--- src/rtl/hog_axil_pkg.sv ---
`default_nettype none
// ============================================================================
// Module   : hog_axil_pkg
// Brief    : Register map, STATUS bit positions and response codes shared by
//            the HOG AXI4-Lite register block.
// Revision : 1.0
// ============================================================================
package hog_axil_pkg;

    localparam logic [4:0] c_OFF_CTRL        = 5'h00;
    localparam logic [4:0] c_OFF_STATUS      = 5'h04;
    localparam logic [4:0] c_OFF_WIDTH       = 5'h08;
    localparam logic [4:0] c_OFF_HEIGHT      = 5'h0C;
    localparam logic [4:0] c_OFF_BRAM_HEIGHT = 5'h10;

    localparam int c_STAT_READY = 0;
    localparam int c_STAT_BUSY  = 1;
    localparam int c_STAT_ERR   = 2;

    localparam logic [1:0] c_RESP_OKAY = 2'b00;

    // Merge the byte lanes selected by strb from new_val into old_val.
    function automatic logic [31:0] apply_wstrb(input logic [31:0] old_val,
                                                input logic [31:0] new_val,
                                                input logic [3:0]  strb);
        logic [31:0] w_merged;
        w_merged = old_val;
        for (int i = 0; i < 4; i++) begin
            if (strb[i]) w_merged[i*8 +: 8] = new_val[i*8 +: 8];
        end
        return w_merged;
    endfunction

endpackage
`default_nettype wire

--- src/rtl/hog_axil_wr_join.sv ---
`default_nettype none
// ============================================================================
// Module   : hog_axil_wr_join
// Brief    : Joins independently accepted AW and W beats into one commit
//            strobe and owns the single-outstanding B response.
// Revision : 1.0
// ============================================================================
module hog_axil_wr_join #(
    parameter int ADDR_WIDTH = 5,
    parameter int DATA_WIDTH = 32
) (
    input  logic                    clk,
    input  logic                    rst,
    input  logic [ADDR_WIDTH-1:0]   i_awaddr,
    input  logic                    i_awvalid,
    output logic                    o_awready,
    input  logic [DATA_WIDTH-1:0]   i_wdata,
    input  logic [DATA_WIDTH/8-1:0] i_wstrb,
    input  logic                    i_wvalid,
    output logic                    o_wready,
    output logic                    o_bvalid,
    input  logic                    i_bready,
    output logic                    o_commit,
    output logic [ADDR_WIDTH-1:0]   o_addr,
    output logic [DATA_WIDTH-1:0]   o_data,
    output logic [DATA_WIDTH/8-1:0] o_strb
);

    logic                    r_aw_valid;
    logic [ADDR_WIDTH-1:0]   r_aw_addr;
    logic                    r_w_valid;
    logic [DATA_WIDTH-1:0]   r_w_data;
    logic [DATA_WIDTH/8-1:0] r_w_strb;
    logic                    r_bvalid;
    logic                    w_aw_hs;
    logic                    w_w_hs;

    assign o_awready = ~rst & ~r_aw_valid & ~r_bvalid;
    assign o_wready  = ~rst & ~r_w_valid  & ~r_bvalid;
    assign w_aw_hs   = i_awvalid & o_awready;
    assign w_w_hs    = i_wvalid  & o_wready;
    assign o_bvalid  = r_bvalid;

    // Commit fires in the cycle the second half of the pair arrives, so a
    // beat accepted this cycle is forwarded straight from the bus.
    assign o_commit = (r_aw_valid | w_aw_hs) & (r_w_valid | w_w_hs) & ~r_bvalid;
    assign o_addr   = r_aw_valid ? r_aw_addr : i_awaddr;
    assign o_data   = r_w_valid  ? r_w_data  : i_wdata;
    assign o_strb   = r_w_valid  ? r_w_strb  : i_wstrb;

    always_ff @(posedge clk) begin
        if (rst) begin
            r_aw_valid <= 1'b0;
            r_aw_addr  <= '0;
            r_w_valid  <= 1'b0;
            r_w_data   <= '0;
            r_w_strb   <= '0;
            r_bvalid   <= 1'b0;
        end else begin
            if (w_aw_hs) begin
                r_aw_valid <= 1'b1;
                r_aw_addr  <= i_awaddr;
            end
            if (w_w_hs) begin
                r_w_valid <= 1'b1;
                r_w_data  <= i_wdata;
                r_w_strb  <= i_wstrb;
            end
            if (o_commit) begin
                r_bvalid <= 1'b1;
            end else if (r_bvalid & i_bready) begin
                r_bvalid   <= 1'b0;
                r_aw_valid <= 1'b0;
                r_w_valid  <= 1'b0;
            end
        end
    end

endmodule
`default_nettype wire

--- src/rtl/hog_axil_slave_regs.sv ---
`default_nettype none
// ============================================================================
// Module   : hog_axil_slave_regs
// Brief    : AXI4-Lite control/status register block for the HOG core:
//            image dimensions, start pulse and busy/error status.
// Revision : 1.0
// ============================================================================
module hog_axil_slave_regs
    import hog_axil_pkg::*;
#(
    parameter int C_S_AXI_GP_DATA_WIDTH = 32,
    parameter int C_S_AXI_GP_ADDR_WIDTH = 5,
    parameter int DIM_WIDTH             = 11
) (
    input  logic                               clk,
    input  logic                               rst,
    input  logic [C_S_AXI_GP_ADDR_WIDTH-1:0]   s_axi_awaddr,
    input  logic [2:0]                         s_axi_awprot,
    input  logic                               s_axi_awvalid,
    output logic                               s_axi_awready,
    input  logic [C_S_AXI_GP_DATA_WIDTH-1:0]   s_axi_wdata,
    input  logic [C_S_AXI_GP_DATA_WIDTH/8-1:0] s_axi_wstrb,
    input  logic                               s_axi_wvalid,
    output logic                               s_axi_wready,
    output logic [1:0]                         s_axi_bresp,
    output logic                               s_axi_bvalid,
    input  logic                               s_axi_bready,
    input  logic [C_S_AXI_GP_ADDR_WIDTH-1:0]   s_axi_araddr,
    input  logic [2:0]                         s_axi_arprot,
    input  logic                               s_axi_arvalid,
    output logic                               s_axi_arready,
    output logic [C_S_AXI_GP_DATA_WIDTH-1:0]   s_axi_rdata,
    output logic [1:0]                         s_axi_rresp,
    output logic                               s_axi_rvalid,
    input  logic                               s_axi_rready,
    output logic                               start_o,
    input  logic                               ready_i,
    output logic [DIM_WIDTH-1:0]               width_o,
    output logic [DIM_WIDTH-1:0]               height_o,
    output logic [DIM_WIDTH-1:0]               bram_height_o
);

    localparam int c_PAD = C_S_AXI_GP_DATA_WIDTH - DIM_WIDTH;

    logic                               w_commit;
    logic [C_S_AXI_GP_ADDR_WIDTH-1:0]   w_waddr;
    logic [C_S_AXI_GP_DATA_WIDTH-1:0]   w_wdata;
    logic [C_S_AXI_GP_DATA_WIDTH/8-1:0] w_wstrb;
    logic [2:0]                         w_wr_idx;
    logic                               w_start_req;
    logic                               w_err_clr;
    logic [C_S_AXI_GP_DATA_WIDTH-1:0]   w_width_nx;
    logic [C_S_AXI_GP_DATA_WIDTH-1:0]   w_height_nx;
    logic [C_S_AXI_GP_DATA_WIDTH-1:0]   w_bram_nx;
    logic [C_S_AXI_GP_DATA_WIDTH-1:0]   w_status;
    logic [C_S_AXI_GP_DATA_WIDTH-1:0]   w_rd_data;
    logic                               w_ar_hs;
    logic                               w_unused;

    logic [DIM_WIDTH-1:0]               r_width;
    logic [DIM_WIDTH-1:0]               r_height;
    logic [DIM_WIDTH-1:0]               r_bram_height;
    logic                               r_start;
    logic                               r_busy;
    logic                               r_err;
    logic                               r_rvalid;
    logic [C_S_AXI_GP_DATA_WIDTH-1:0]   r_rdata;

    hog_axil_wr_join #(
        .ADDR_WIDTH (C_S_AXI_GP_ADDR_WIDTH),
        .DATA_WIDTH (C_S_AXI_GP_DATA_WIDTH)
    ) u_wr_join (
        .clk       (clk),
        .rst       (rst),
        .i_awaddr  (s_axi_awaddr),
        .i_awvalid (s_axi_awvalid),
        .o_awready (s_axi_awready),
        .i_wdata   (s_axi_wdata),
        .i_wstrb   (s_axi_wstrb),
        .i_wvalid  (s_axi_wvalid),
        .o_wready  (s_axi_wready),
        .o_bvalid  (s_axi_bvalid),
        .i_bready  (s_axi_bready),
        .o_commit  (w_commit),
        .o_addr    (w_waddr),
        .o_data    (w_wdata),
        .o_strb    (w_wstrb)
    );

    assign s_axi_bresp = c_RESP_OKAY;
    assign s_axi_rresp = c_RESP_OKAY;

    assign w_wr_idx    = w_waddr[4:2];
    assign w_start_req = w_commit & (w_wr_idx == c_OFF_CTRL[4:2]) & w_wstrb[0] & w_wdata[0];
    assign w_err_clr   = w_commit & (w_wr_idx == c_OFF_STATUS[4:2])
                         & w_wstrb[0] & w_wdata[c_STAT_ERR];

    assign w_width_nx  = apply_wstrb({{c_PAD{1'b0}}, r_width},       w_wdata, w_wstrb);
    assign w_height_nx = apply_wstrb({{c_PAD{1'b0}}, r_height},      w_wdata, w_wstrb);
    assign w_bram_nx   = apply_wstrb({{c_PAD{1'b0}}, r_bram_height}, w_wdata, w_wstrb);

    always_ff @(posedge clk) begin
        if (rst) begin
            r_width       <= '0;
            r_height      <= '0;
            r_bram_height <= '0;
        end else if (w_commit) begin
            if (w_wr_idx == c_OFF_WIDTH[4:2])       r_width       <= w_width_nx[DIM_WIDTH-1:0];
            if (w_wr_idx == c_OFF_HEIGHT[4:2])      r_height      <= w_height_nx[DIM_WIDTH-1:0];
            if (w_wr_idx == c_OFF_BRAM_HEIGHT[4:2]) r_bram_height <= w_bram_nx[DIM_WIDTH-1:0];
        end
    end

    // busy may only drop on a ready seen after the pulse cycle, so a core
    // that is still idle when start arrives is not mistaken for done.
    always_ff @(posedge clk) begin
        if (rst) begin
            r_start <= 1'b0;
            r_busy  <= 1'b0;
            r_err   <= 1'b0;
        end else begin
            r_start <= w_start_req & ~r_busy;
            if (w_start_req & ~r_busy) begin
                r_busy <= 1'b1;
            end else if (r_busy & ~r_start & ready_i) begin
                r_busy <= 1'b0;
            end
            if (w_start_req & r_busy) begin
                r_err <= 1'b1;
            end else if (w_err_clr) begin
                r_err <= 1'b0;
            end
        end
    end

    always_comb begin
        w_status               = '0;
        w_status[c_STAT_READY] = ready_i;
        w_status[c_STAT_BUSY]  = r_busy;
        w_status[c_STAT_ERR]   = r_err;
    end

    always_comb begin
        w_rd_data = '0;
        case (s_axi_araddr[4:2])
            c_OFF_STATUS[4:2]:      w_rd_data = w_status;
            c_OFF_WIDTH[4:2]:       w_rd_data = {{c_PAD{1'b0}}, r_width};
            c_OFF_HEIGHT[4:2]:      w_rd_data = {{c_PAD{1'b0}}, r_height};
            c_OFF_BRAM_HEIGHT[4:2]: w_rd_data = {{c_PAD{1'b0}}, r_bram_height};
            default:                w_rd_data = '0;
        endcase
    end

    assign s_axi_arready = ~rst & ~r_rvalid;
    assign w_ar_hs       = s_axi_arvalid & s_axi_arready;

    always_ff @(posedge clk) begin
        if (rst) begin
            r_rvalid <= 1'b0;
            r_rdata  <= '0;
        end else if (w_ar_hs) begin
            r_rvalid <= 1'b1;
            r_rdata  <= w_rd_data;
        end else if (r_rvalid & s_axi_rready) begin
            r_rvalid <= 1'b0;
        end
    end

    assign s_axi_rvalid  = r_rvalid;
    assign s_axi_rdata   = r_rdata;
    assign start_o       = r_start;
    assign width_o       = r_width;
    assign height_o      = r_height;
    assign bram_height_o = r_bram_height;

    assign w_unused = ^{s_axi_awprot, s_axi_arprot, w_waddr[1:0], s_axi_araddr[1:0],
                        w_width_nx[C_S_AXI_GP_DATA_WIDTH-1:DIM_WIDTH],
                        w_height_nx[C_S_AXI_GP_DATA_WIDTH-1:DIM_WIDTH],
                        w_bram_nx[C_S_AXI_GP_DATA_WIDTH-1:DIM_WIDTH]};

endmodule
`default_nettype wire
--- config.mk ---
export PLATFORM = asap7
export DESIGN_NAME = hog_axil_slave_regs
export DESIGN_NICKNAME = d
export VERILOG_FILES = /design/src/rtl/hog_axil_pkg.sv /design/src/rtl/hog_axil_wr_join.sv /design/src/rtl/hog_axil_slave_regs.sv
export SDC_FILE = /design/constraint.sdc
export NUM_CORES = 1
export LEC_CHECK = 0
export ABC_AREA = 1
export BUFFER_PORTS_ARGS = -buffer_cell BUFx2_ASAP7_75t_R
export CAP_MARGIN = 5
export CORE_MARGIN = 1
export CORE_UTILIZATION = 40
export CORNER = TC
export CTS_CLUSTER_SIZE = 40
export DETAILED_ROUTE_END_ITERATION = 7
export HOLD_SLACK_MARGIN = 10.0
export PLACE_DENSITY = 0.63
export SLEW_MARGIN = 20
export SYNTH_ARGS = -nofsm -noshare
export SYNTH_HDL_FRONTEND = slang
export SYNTH_HIERARCHICAL = 1
export SYNTH_MINIMUM_KEEP_SIZE = 0
export SYNTH_SLANG_ARGS = --single-unit
export TNS_END_PERCENT = 100
--- constraint.sdc ---
# times in ps, capacitances in fF
create_clock -name clk -period 311 [get_ports clk]
set_clock_uncertainty 15 [all_clocks]
set_input_delay 15.55 -clock clk [delete_from_list [all_inputs] [get_ports clk]]
set_output_delay 15.55 -clock clk [all_outputs]
set_load 5 [all_outputs]
--- asap7_excerpts/config.mk ---
# From asap7/config.mk (excerpt)
# The design's config.mk overrides what is set with ?=.
export DONT_USE_CELLS          = *x1p*_ASAP7* *xp*_ASAP7*
export DONT_USE_CELLS          += SDF* ICG*
export IO_PLACER_H             ?= M4
export IO_PLACER_V             ?= M5
export PLACE_DENSITY ?= 0.60
export MIN_ROUTING_LAYER       ?= M2
export MIN_CLK_ROUTING_LAYER   ?= M4
export MAX_ROUTING_LAYER       ?= M7
--- asap7_excerpts/tech.lef ---
# From asap7/lef/asap7_tech_1x_201209.lef (excerpt)
LAYER M1
  TYPE ROUTING ;
  DIRECTION VERTICAL ;
  PITCH 0.036 ;
  WIDTH 0.018 ;
END M1
LAYER M2
  TYPE ROUTING ;
  DIRECTION HORIZONTAL ;
  WIDTH 0.018 ;
  PITCH 0.045 0.036 ;
END M2
LAYER M3
  TYPE ROUTING ;
  DIRECTION VERTICAL ;
  PITCH 0.036 ;
  WIDTH 0.018 ;
END M3
LAYER M4
  TYPE ROUTING ;
  DIRECTION HORIZONTAL ;
  PITCH 0.048 ;
  WIDTH 0.024 ;
END M4
LAYER M5
  TYPE ROUTING ;
  DIRECTION VERTICAL ;
  PITCH 0.048 ;
  WIDTH 0.024 ;
END M5
LAYER M6
  TYPE ROUTING ;
  DIRECTION HORIZONTAL ;
  PITCH 0.064 ;
  WIDTH 0.032 ;
END M6
LAYER M7
  TYPE ROUTING ;
  DIRECTION VERTICAL ;
  PITCH 0.064 ;
  WIDTH 0.032 ;
  TYPE ROUTING ;
  DIRECTION VERTICAL ;
END M7
# From asap7/lef/asap7sc7p5t_28_R_1x_220121a.lef (excerpt)
SITE asap7sc7p5t
  CLASS CORE ;
  SIZE 0.054 BY 0.270 ;
END asap7sc7p5t
--- asap7_excerpts/setRC.tcl ---
# From asap7/setRC.tcl (excerpt)
# Resistance in kohm and capacitance in fF, per um of wire. Final timing uses extracted values instead.
set_layer_rc -layer M2 -resistance 4.62311E-02 -capacitance 1.84542E-01
set_layer_rc -layer M3 -resistance 3.63251E-02 -capacitance 1.53955E-01
set_layer_rc -layer M4 -resistance 2.03083E-02 -capacitance 1.89434E-01
set_layer_rc -layer M5 -resistance 1.93005E-02 -capacitance 1.71593E-01
set_layer_rc -layer M6 -resistance 1.18619E-02 -capacitance 1.76146E-01
set_layer_rc -layer M7 -resistance 1.25311E-02 -capacitance 1.47030E-01
set_wire_rc -signal -resistance 3.23151E-02 -capacitance 1.73323E-01
set_wire_rc -clock -resistance 5.13971E-02 -capacitance 1.44549E-01
--- asap7_excerpts/cells.lib ---
/* Parts of the Liberty data used for synthesis and timing (excerpt, values as in the source).
   Cells: for some kinds of gate, the type with the most instances after synthesis (run 1). It also
   covers part of the worst setup path after synthesis (run 1). Delay tables are given for some arcs
   of that path, cut to the rows and columns near its slews and loads. Where several tables fit an
   arc's edges, the slowest sets its delay; tables that set no delay on this path are left out.
   Further tables are examples, with their first few index points only. Units and nominal
   conditions, the same in each file, are given once. Other cells, attributes and tables are
   omitted. */
/* asap7/lib/NLDM/asap7sc7p5t_AO_RVT_TT_nldm_211120.lib.gz */
library (asap7sc7p5t_AO_RVT_TT_nldm_211120) {
  delay_model : table_lookup;
  capacitive_load_unit (1,ff);
  leakage_power_unit : "1pW";
  time_unit : "1ps";
  voltage_unit : "1V";
  nom_temperature : 25;
  nom_voltage : 0.7;
  operating_conditions (PVT_0P7V_25C) {
    process : 1;
    temperature : 25;
    voltage : 0.7;
  }
  lu_table_template (delay_template_7x7_x1) {
    variable_1 : input_net_transition;
    variable_2 : total_output_net_capacitance;
  }
  cell (AO21x1_ASAP7_75t_R) {
    area : 0.08748;
    leakage_power () {
      value : 121.333;
    }
    pin (Y) {
      direction : output;
      function : "(A1 * A2) + (B)";
      max_capacitance : 46.08;
      timing () {
        related_pin : "B";
        timing_sense : positive_unate;
        timing_type : combinational;
        when : "(!A1 * A2)";
        cell_fall (delay_template_7x7_x1) {
          index_1 ("5, 10, 20");
          index_2 ("1.44, 2.88, 5.76");
          values ( \
            "23.8612, 29.1279, 38.7999", \
            "25.1099, 30.3734, 40.0511", \
            "27.6486, 32.9208, 42.6057" \
          );
        }
      }
    }
    pin (A1) {
      direction : input;
      capacitance : 0.556025;
    }
    pin (A2) {
      direction : input;
      capacitance : 0.57002;
    }
    pin (B) {
      direction : input;
      capacitance : 0.570737;
    }
  }
}
/* asap7/lib/NLDM/asap7sc7p5t_INVBUF_RVT_TT_nldm_220122.lib.gz */
library (asap7sc7p5t_INVBUF_RVT_TT_nldm_211120) {
  lu_table_template (delay_template_7x7_x1) {
    variable_1 : input_net_transition;
    variable_2 : total_output_net_capacitance;
  }
  cell (BUFx12f_ASAP7_75t_R) {
    area : 0.26244;
    pin (Y) {
      direction : output;
      function : "A";
      max_capacitance : 368.64;
      timing () {
        related_pin : "A";
        timing_sense : positive_unate;
        timing_type : combinational;
        cell_rise (delay_template_7x7_x1) {
          index_1 ("40, 80, 160");
          index_2 ("5.76, 11.52");
          values ( \
            "25.062, 27.7024", \
            "31.7529, 34.5034", \
            "40.5799, 43.5814" \
          );
        }
      }
    }
    pin (A) {
      direction : input;
      capacitance : 2.34288;
    }
  }
  cell (INVx1_ASAP7_75t_R) {
    area : 0.04374;
    leakage_power () {
      value : 51.1588;
    }
    pin (Y) {
      direction : output;
      function : "!A";
      max_capacitance : 46.08;
    }
    pin (A) {
      direction : input;
      capacitance : 0.619928;
    }
  }
  cell (INVx3_ASAP7_75t_R) {
    area : 0.0729;
    pin (Y) {
      direction : output;
      function : "!A";
      max_capacitance : 92.16;
      timing () {
        related_pin : "A";
        timing_sense : negative_unate;
        timing_type : combinational;
        cell_fall (delay_template_7x7_x1) {
          index_1 ("20, 40, 80, 160");
          index_2 ("5.76, 11.52");
          values ( \
            "14.9703, 21.4408", \
            "19.9901, 28.1584", \
            "26.7309, 38.0251", \
            "35.4328, 51.2369" \
          );
        }
      }
    }
    pin (A) {
      direction : input;
      capacitance : 1.76686;
    }
  }
}
/* asap7/lib/NLDM/asap7sc7p5t_OA_RVT_TT_nldm_211120.lib.gz */
library (asap7sc7p5t_OA_RVT_TT_nldm_211120) {
  lu_table_template (delay_template_7x7_x1) {
    variable_1 : input_net_transition;
    variable_2 : total_output_net_capacitance;
  }
  cell (OAI21x1_ASAP7_75t_R) {
    area : 0.11664;
    pin (Y) {
      direction : output;
      function : "(!A1 * !A2) + (!B)";
      max_capacitance : 46.08;
      timing () {
        related_pin : "A2";
        timing_sense : negative_unate;
        timing_type : combinational;
        cell_fall (delay_template_7x7_x1) {
          index_1 ("10, 20");
          index_2 ("0.72, 1.44");
          values ( \
            "9.15038, 11.2579", \
            "11.1191, 13.4981" \
          );
        }
      }
    }
    pin (A1) {
      direction : input;
      capacitance : 1.1124;
    }
    pin (A2) {
      direction : input;
      capacitance : 0.952497;
    }
    pin (B) {
      direction : input;
      capacitance : 1.25069;
    }
  }
}
/* asap7/lib/NLDM/asap7sc7p5t_SEQ_RVT_TT_nldm_220123.lib */
library (asap7sc7p5t_SEQ_RVT_TT_nldm_220123) {
  lu_table_template (delay_template_7x7) {
    variable_1 : input_net_transition;
    variable_2 : total_output_net_capacitance;
  }
  power_lut_template (passive_power_template_7x1) {
    variable_1 : input_transition_time;
  }
  cell (DFFHQNx1_ASAP7_75t_R) {
    area : 0.2916;
    leakage_power () {
      value : 229.737;
    }
    pin (QN) {
      direction : output;
      function : "IQN";
      max_capacitance : 46.08;
      timing () {
        related_pin : "CLK";
        timing_sense : non_unate;
        timing_type : rising_edge;
        cell_rise (delay_template_7x7) {
          index_1 ("5, 10, 20");
          index_2 ("1.44, 2.88, 5.76");
          values ( \
            "51.7585, 59.6949, 73.0025", \
            "53.4897, 61.4278, 74.7336", \
            "56.7494, 64.6866, 77.9935" \
          );
        }
      }
    }
    pin (CLK) {
      direction : input;
      capacitance : 0.474736;
      internal_power () {
        when : "(!D * !QN)";
        fall_power (passive_power_template_7x1) {
          index_1 ("5, 10, 20");
          values ( \
            "0.573837, 0.570405, 0.564506" \
          );
        }
      }
    }
    pin (D) {
      direction : input;
      capacitance : 0.558822;
    }
    ff (IQN,IQNN) {
      clocked_on : "CLK";
      next_state : "!D";
    }
  }
}
/* asap7/lib/NLDM/asap7sc7p5t_SIMPLE_RVT_TT_nldm_211120.lib.gz */
library (asap7sc7p5t_SIMPLE_RVT_TT_nldm_211120) {
  lu_table_template (delay_template_7x7_x1) {
    variable_1 : input_net_transition;
    variable_2 : total_output_net_capacitance;
  }
  cell (NAND2x2_ASAP7_75t_R) {
    area : 0.1458;
    pin (Y) {
      direction : output;
      function : "(!A) + (!B)";
      max_capacitance : 92.16;
      timing () {
        related_pin : "A";
        timing_sense : negative_unate;
        timing_type : combinational;
        cell_rise (delay_template_7x7_x1) {
          index_1 ("10, 20, 40, 80");
          index_2 ("5.76, 11.52");
          values ( \
            "20.89, 32.3737", \
            "24.5359, 36.0475", \
            "32.0861, 43.7188", \
            "43.8463, 58.3173" \
          );
        }
      }
    }
    pin (A) {
      direction : input;
      capacitance : 1.92205;
    }
    pin (B) {
      direction : input;
      capacitance : 2.03952;
    }
  }
  cell (NOR2x1_ASAP7_75t_R) {
    area : 0.08748;
    leakage_power () {
      value : 82.0628;
    }
    pin (Y) {
      direction : output;
      function : "(!A * !B)";
      max_capacitance : 46.08;
      timing () {
        related_pin : "A";
        timing_sense : negative_unate;
        timing_type : combinational;
        cell_fall (delay_template_7x7_x1) {
          index_1 ("20, 40");
          index_2 ("0.72, 1.44, 2.88");
          values ( \
            "13.661, 16.4268, 21.2972", \
            "18.1092, 21.9899, 28.065" \
          );
        }
      }
    }
    pin (A) {
      direction : input;
      capacitance : 1.00136;
    }
    pin (B) {
      direction : input;
      capacitance : 1.01718;
    }
  }
}
# The excerpt's cells in the synthesized netlist (run 1)
[synth_cell_usage] lib_cell="INVx1" count=138 area_um2=6.036
[synth_cell_usage] lib_cell="DFFHQNx1" count=92 area_um2=26.827
[synth_cell_usage] lib_cell="AO21x1" count=70 area_um2=6.124
[synth_cell_usage] lib_cell="NOR2x1" count=67 area_um2=5.861
[synth_cell_usage] lib_cell="OAI21x1" count=13 area_um2=1.516
[synth_cell_usage] lib_cell="BUFx12f" count=6 area_um2=1.575
[synth_cell_usage] lib_cell="NAND2x2" count=3 area_um2=0.437
[synth_cell_usage] lib_cell="INVx3" count=1 area_um2=0.073
[synth_cell_usage] lib_cell="types not in the excerpt (19)" count=321 area_um2=39.599
[synth_cell_usage] lib_cell="all cells" count=711 area_um2=88.049

# Cell delays on the worst setup path before layout (run 1)
# OpenSTA, ideal clock, no wires.
[synth_launch] path_type="register -> register" launch_clock_arrival_ps=0.0
[synth_path_arcs] lib_cell="DFFHQNx1" arc="CLK->QN" edge_in_out="rise->rise" input_slew_ps=0.0 output_load_fF=2.50 arc_delay_ps=55.9 out_arrival_ps=55.9
[synth_path_arcs] lib_cell="BUFx2" arc="A->Y" edge_in_out="rise->rise" input_slew_ps=33.9 output_load_fF=7.20 arc_delay_ps=38.3 out_arrival_ps=94.2
[synth_path_arcs] lib_cell="BUFx3" arc="A->Y" edge_in_out="rise->rise" input_slew_ps=35.4 output_load_fF=10.06 arc_delay_ps=37.0 out_arrival_ps=131.2
[synth_path_arcs] lib_cell="NOR2x1" arc="A->Y" edge_in_out="rise->fall" input_slew_ps=33.7 output_load_fF=0.57 arc_delay_ps=16.0 out_arrival_ps=147.2
[synth_path_arcs] lib_cell="AO21x1" arc="B->Y" edge_in_out="fall->fall" input_slew_ps=15.3 output_load_fF=2.04 arc_delay_ps=28.6 out_arrival_ps=175.8
[synth_path_arcs] lib_cell="NAND2x2" arc="B->Y" edge_in_out="fall->rise" input_slew_ps=18.5 output_load_fF=6.65 arc_delay_ps=24.0 out_arrival_ps=199.9
[synth_path_arcs] lib_cell="INVx3" arc="A->Y" edge_in_out="rise->fall" input_slew_ps=40.3 output_load_fF=5.80 arc_delay_ps=20.1 out_arrival_ps=220.0
[synth_path_arcs] lib_cell="NAND2x2" arc="A->Y" edge_in_out="fall->rise" input_slew_ps=22.5 output_load_fF=8.06 arc_delay_ps=30.1 out_arrival_ps=250.0
[synth_path_arcs] lib_cell="BUFx12f" arc="A->Y" edge_in_out="rise->rise" input_slew_ps=43.5 output_load_fF=9.61 arc_delay_ps=27.4 out_arrival_ps=277.5
[synth_path_arcs] lib_cell="OAI21x1" arc="A2->Y" edge_in_out="rise->fall" input_slew_ps=13.5 output_load_fF=1.13 arc_delay_ps=11.1 out_arrival_ps=288.6
[synth_path_arcs] lib_cell="AOI21x1" arc="B->Y" edge_in_out="fall->rise" input_slew_ps=14.9 output_load_fF=0.56 arc_delay_ps=12.6 out_arrival_ps=301.1
[synth_capture] arrival_time_ps=301.1 t_required_ps=275.3 setup_slack_ps=-25.8

==> results of run 1 <==
==> report_power, final <==
group,total (W),switching (W),internal [W]
combinational,0.000168,0.000106,0.0000616
clock,0.000204,0.0000873,0.000117
sequential,0.000278,0.00000794,0.000270
==> area by class of cell <==
| cell class | count | area, um2 | area share [%] |
|---|---|---|---|
| Multi-Input combinational cell | 270 | 30.8 | 42.6 |
| Sequential cell | 67 | 19.6 | 27.0 |
| Timing Repair Buffer | 158 | 11.9 | 16.4 |
| Inverter | 97 | 4.48 | 6.19 |
| Tap cell | 90 | 2.62 | 3.63 |
| Clock buffer | 13 | 1.88 | 2.60 |
| Tie cell | 25 | 1.09 | 1.51 |
==> flip-flops by register name, indices dropped and copies added (netlist names) <==
signal / count
s_axi_rdata: 11
u_wr_join/r_w_valid: 1
u_wr_join/r_w_strb: 2
r_busy: 1
r_err: 1
s_axi_rvalid: 1
u_wr_join/r_aw_valid: 1
u_wr_join/r_aw_addr: 3
height_o: 11
u_wr_join/o_bvalid: 1
bram_height_o: 11
start_o: 1
u_wr_join/r_w_data: 11
width_o: 11
==> critical path, stage by stage, from the launching register on <==
cell	delay, ps
DFFHQNx2	82
OAI21x1	19
NAND2x1	15
NOR2x1	24
NAND2x2	16
BUFx3	34
NOR2x1	25
AND3x1	38
AO21x1	20
==> timing repair <==
item | 4_1_cts | 5_1_grt
hold buffers | 65 | 2
endpoints found under the hold margin | 44 | 2
gates resized for setup | 1 | 0
endpoints found under the setup margin | 2 | 0
==> metal layers <==
metal | share of wire, % | up-vias | global-route usage, %
M1 | - | 1819 | -
M2 | 40 | 2328 | 17.0
M3 | 48 | 239 | 15.4
M4 | 8.2 | 59 | 2.99
M5 | 2.9 | 0 | 1.62
M6 | 0 | 0 | 0
M7 | 0 | - | 0
==> final timing paths <==
check                     endpoint                 start  depth (start not counted)
min          u_wr_join/r_w_data[5]        s_axi_wdata[5]                          6
max reg2reg                 r_busy  u_wr_join/r_aw_valid                          8
max                         r_busy  u_wr_join/r_aw_valid                          8
min reg2reg      bram_height_o[10]     bram_height_o[10]                          1
==> per-stage QoR <==
| stage | power [W] | hold WS, ps | cell area, um2 |
|---|---|---|---|
| final | 0.000650 | 11.8 | 72.3 |
| after global routing | 0.000668 | 10.6 | 72.3 |
| after CTS | 0.000652 | 10.1 | 72.2 |
| after detailed placement | 0.000442 | 30.9 | 65.5 |
| after global placement | 0.000440 | 30.9 | 65.5 |
| after floorplan | 0.000438 | 12.2 | 62.6 |
==> flow_summary.toml, run 1 <==
[detailed_routing]
wl_m4_um = 103
drt-initial-drc-count = 133
wl_um = 1260
wl_per_cell_um = 1.74
viasPerCell = 6.17
drtAntennaViolNets = 0
num_vias = 4445
first_pass_iters = 3
m3_length_um = 609
drc = 0
wl_m2_um = 507

[timing]
rsz0062_at_grt = "false"
setup_ws_ps = 7.26
setup_viol = 0
period_minus_slack_ps = 304
hold_violations = 0
tightest_slew_ps = 125
fin_crit_sh_pct = 97.7
slew_headroom_pct = 60.9
setup_tns_ps = 0
fmax_mhz = 3290
slew_viol_final = 0

[finish]
fin_util_pct = 48.1
final_common_cell = "BUFx2"
drive_above_1_share_pct = 37.5
n_antenna_cell = 0
mostFrequentLayoutCells = "BUFx2 (143), INVx1 (88), DFFHQNx1 (66), AO21x1 (45), AOI21x1 (41)"
nNetsFinal = 688
fillers = 826
layout.cells.non_filler = 720
areaGrowthSynthToFinish_pct = 17.6

[worst_hold_path]
min_path_type = "in2reg"

[synth]
netlist_area_um2 = 61.5
netlist_instances = 504
synth_warnings = 33
avgSynthCellArea_um2 = 0.122

[power]
vdd_drop_max_mv = 3.14
powerDensity_nw_per_um2 = 8980
leakagePower_nw = 61.4

[clock_network]
htree_levels = 3
cts_buffer_depth = 2
clkSinkCount = 67
clk_latency_ps = 62
cts-root-buf = "BUFx4"
postCtsSetupBuffers = 0
cts_tree = "built"
clk_pin_slew_ps = 21
cts_made_buffers = 9

[placed_design]
place_congestion = 0.548
preCtsSetupSlack_ps = 1.35
place_inst = 640
hpwl_um = 960
place.port_buffers = 76

[setup_path]
worstSetupPathType = "reg2reg"
end_kind = "flop"
cp_max_fo = 17
crit_required_ps = 347
crit_arrival_ps = 340
startpoint_type = "flop"
reg2reg_slack_ps = 7

[grt]
grt_max_degree = 36
grt_pass1_wl_um = 2050
overflow = 0
grt_usage_pct = 7.61
grt_pass1_vias = 4297

[floorplanning]
fp.dieW_um = 14.4
dieArea_um2 = 207
row_count = 45
core_um2 = 150
start_util_pct = 40.9
io_pins = 135
chipHeight_um = 14.4

[job]
drv_cap = 0

[status]
status = "finished clean"
Power figures use the tool's default switching activity.
==> inputs of run 2 (changes only) <==
Clock period 311 ps to 270 ps, I/O delays scaled along.
==> run 2 against run 1 <==
Against the previous run:
- the run now ends with negative setup slack unresolved
- total power grew 28%
- utilization grew 3.6 points
- sequential share of layout area shrank 1.9 points
- critical path type unchanged
==> flow_summary.toml, run 2 (synthesized netlist as in run 1, its figures left out) <==
[timing]
setup_tns_ps = -0.345
slew_headroom_pct = 62.3
hold_slack_ps = 14.5
tightest_slew_ps = 121
rsz0062_at_grt = "true"
setup_viol = 2
period_minus_slack_ps = 270
setup_ws_ps = -0.322
slew_viol_final = 0
hold_violations = 0
fin_crit_sh_pct = 100
fmax_mhz = 3700

[floorplanning]
dieArea_um2 = 207
chipHeight_um = 14.4
start_util_pct = 40.9
io_pins = 135
core_um2 = 150
fp.dieW_um = 14.4
row_count = 45

[detailed_routing]
viasPerCell = 5.87
drt-initial-drc-count = 123
drtAntennaViolNets = 0
wl_um = 1230
first_pass_iters = 4
drc = 0
num_vias = 4520
wl_per_cell_um = 1.60

[placed_design]
hpwl_um = 931
place_congestion = 0.541
place.port_buffers = 76
preCtsSetupSlack_ps = -7.88

[setup_path]
max_stage_delay_ps = 60
worstSetupPathType = "reg2reg"
cpMaxStageDelayCell = "DFFHQNx1"
cp_common_cell = "NAND2x1"
cp_max_fo = 16
path_cells = "NAND2x1 > OAI21x1 > NAND2x1 > NOR2x1 > NAND2x2 > INVx3 > BUFx6f > AO21x1 > AND3x1"
crit_required_ps = 305
startpoint_type = "flop"
end_kind = "flop"
crit_arrival_ps = 306

[grt]
grt_usage_pct = 7.39
grt_max_degree = 36
overflow = 0
grt_pass1_vias = 4358
grt_pass1_wl_um = 2010

[clock_network]
clk_latency_ps = 63
clk_pin_slew_ps = 24
htree_levels = 3
clkSinkCount = 67
cts_made_buffers = 9
cts_buffer_depth = 2
cts_tree = "built"
cts-root-buf = "BUFx4"

[finish]
drive_above_1_share_pct = 42.6
mostFrequentLayoutCells = "BUFx2 (161), INVx1 (87), DFFHQNx1 (67), AO21x1 (43), AOI21x1 (41)"
nNetsFinal = 735
n_antenna_cell = 0
fillers = 823
areaGrowthSynthToFinish_pct = 26.5
final_common_cell = "BUFx2"

[job]
drv_cap = 0

[status]
status = "complete, but fails checks"
violations = "negative setup slack"

[worst_hold_path]
min_path_type = "in2reg"

[power]
leakagePower_nw = 70.1
vdd_drop_max_mv = 3.56
powerDensity_nw_per_um2 = 10700
-- run 2: cell types whose count changed in the layout (fill, tap and decap cells not counted), moves of 2 or more --
cell,change
BUFx6f,+11
BUFx3,+16
BUFx2,+18
AO21x1,-2
AO21x2,+2
NAND2x2,+2
-- run 2: critical path, delay by kind of cell, from the launching register on --
family                 cells  cell delay (ps)
AO/OA/AOI/OAI              2               40
flip-flops                 1               60
buffers and inverters      2               42
AND/OR/NAND/NOR            5               96
-- run 2: what timing repair did --
| action | in CTS | in global routing |
|---|---|---|
| setup buffers | 0 | 5 |
| hold buffers | 86 | 0 |
| endpoints found under the hold margin | 46 | 0 |
| pin swaps | 5 | 7 |
| resized for setup | 5 | 4 |
| setup endpoints to repair | 20 | 36 |
| cloned | 0 | 1 |
-- run 2: worst paths after layout --
check,start,depth (start not counted),end,slack [ps]
worst min-delay path,ready_i,6,r_busy,14
worst min register to register,bram_height_o[8],1,bram_height_o[8],38
worst max-delay path,u_wr_join/o_bvalid,9,height_o[3],-0.3
worst max register to register,u_wr_join/o_bvalid,9,height_o[3],-0.3
-- run 2: through the flow --
stage	instances	utilization, %	area [um2]	power [W]
floorplan	528	-	62.7	0.000505
global placement	662	45.3	68.0	0.000518
detailed placement	662	45.3	68.0	0.000520
CTS	764	51.3	77.0	0.000830
global route	770	51.7	77.7	0.000855
finish	770	51.7	77.7	0.000831
-- run 2: per-layer routing --
metal | up-vias | GRT usage [%] | wire length [um]
M1 | 1917 | - | -
M2 | 2359 | 17.0 | 515
M3 | 183 | 14.1 | 575
M4 | 61 | 2.29 | 88
M5 | 0 | 2.74 | 51
M6 | 0 | 0 | 0
M7 | - | 0 | 0
-- run 2: power by group --
part | leakage (nW) | internal (W) | switching [W]
Sequential | 14.8 | 0.000311 | 0.00000818
Clock | 3.63 | 0.000183 | 0.000113
Combinational | 51.6 | 0.0000880 | 0.000127
-- run 2: final cells by class --
class                      count  area [um2]  area share [%]
clock buffer                  14        2.41            3.09
clock inverter                 2       0.175           0.225
inverter                      97        4.49            5.78
multi-input combinational    271        31.1            40.0
sequential                    67        19.5            25.1
tap                           90        2.62            3.38
tie                           25        1.09            1.41
timing repair buffer         204        16.3            20.9
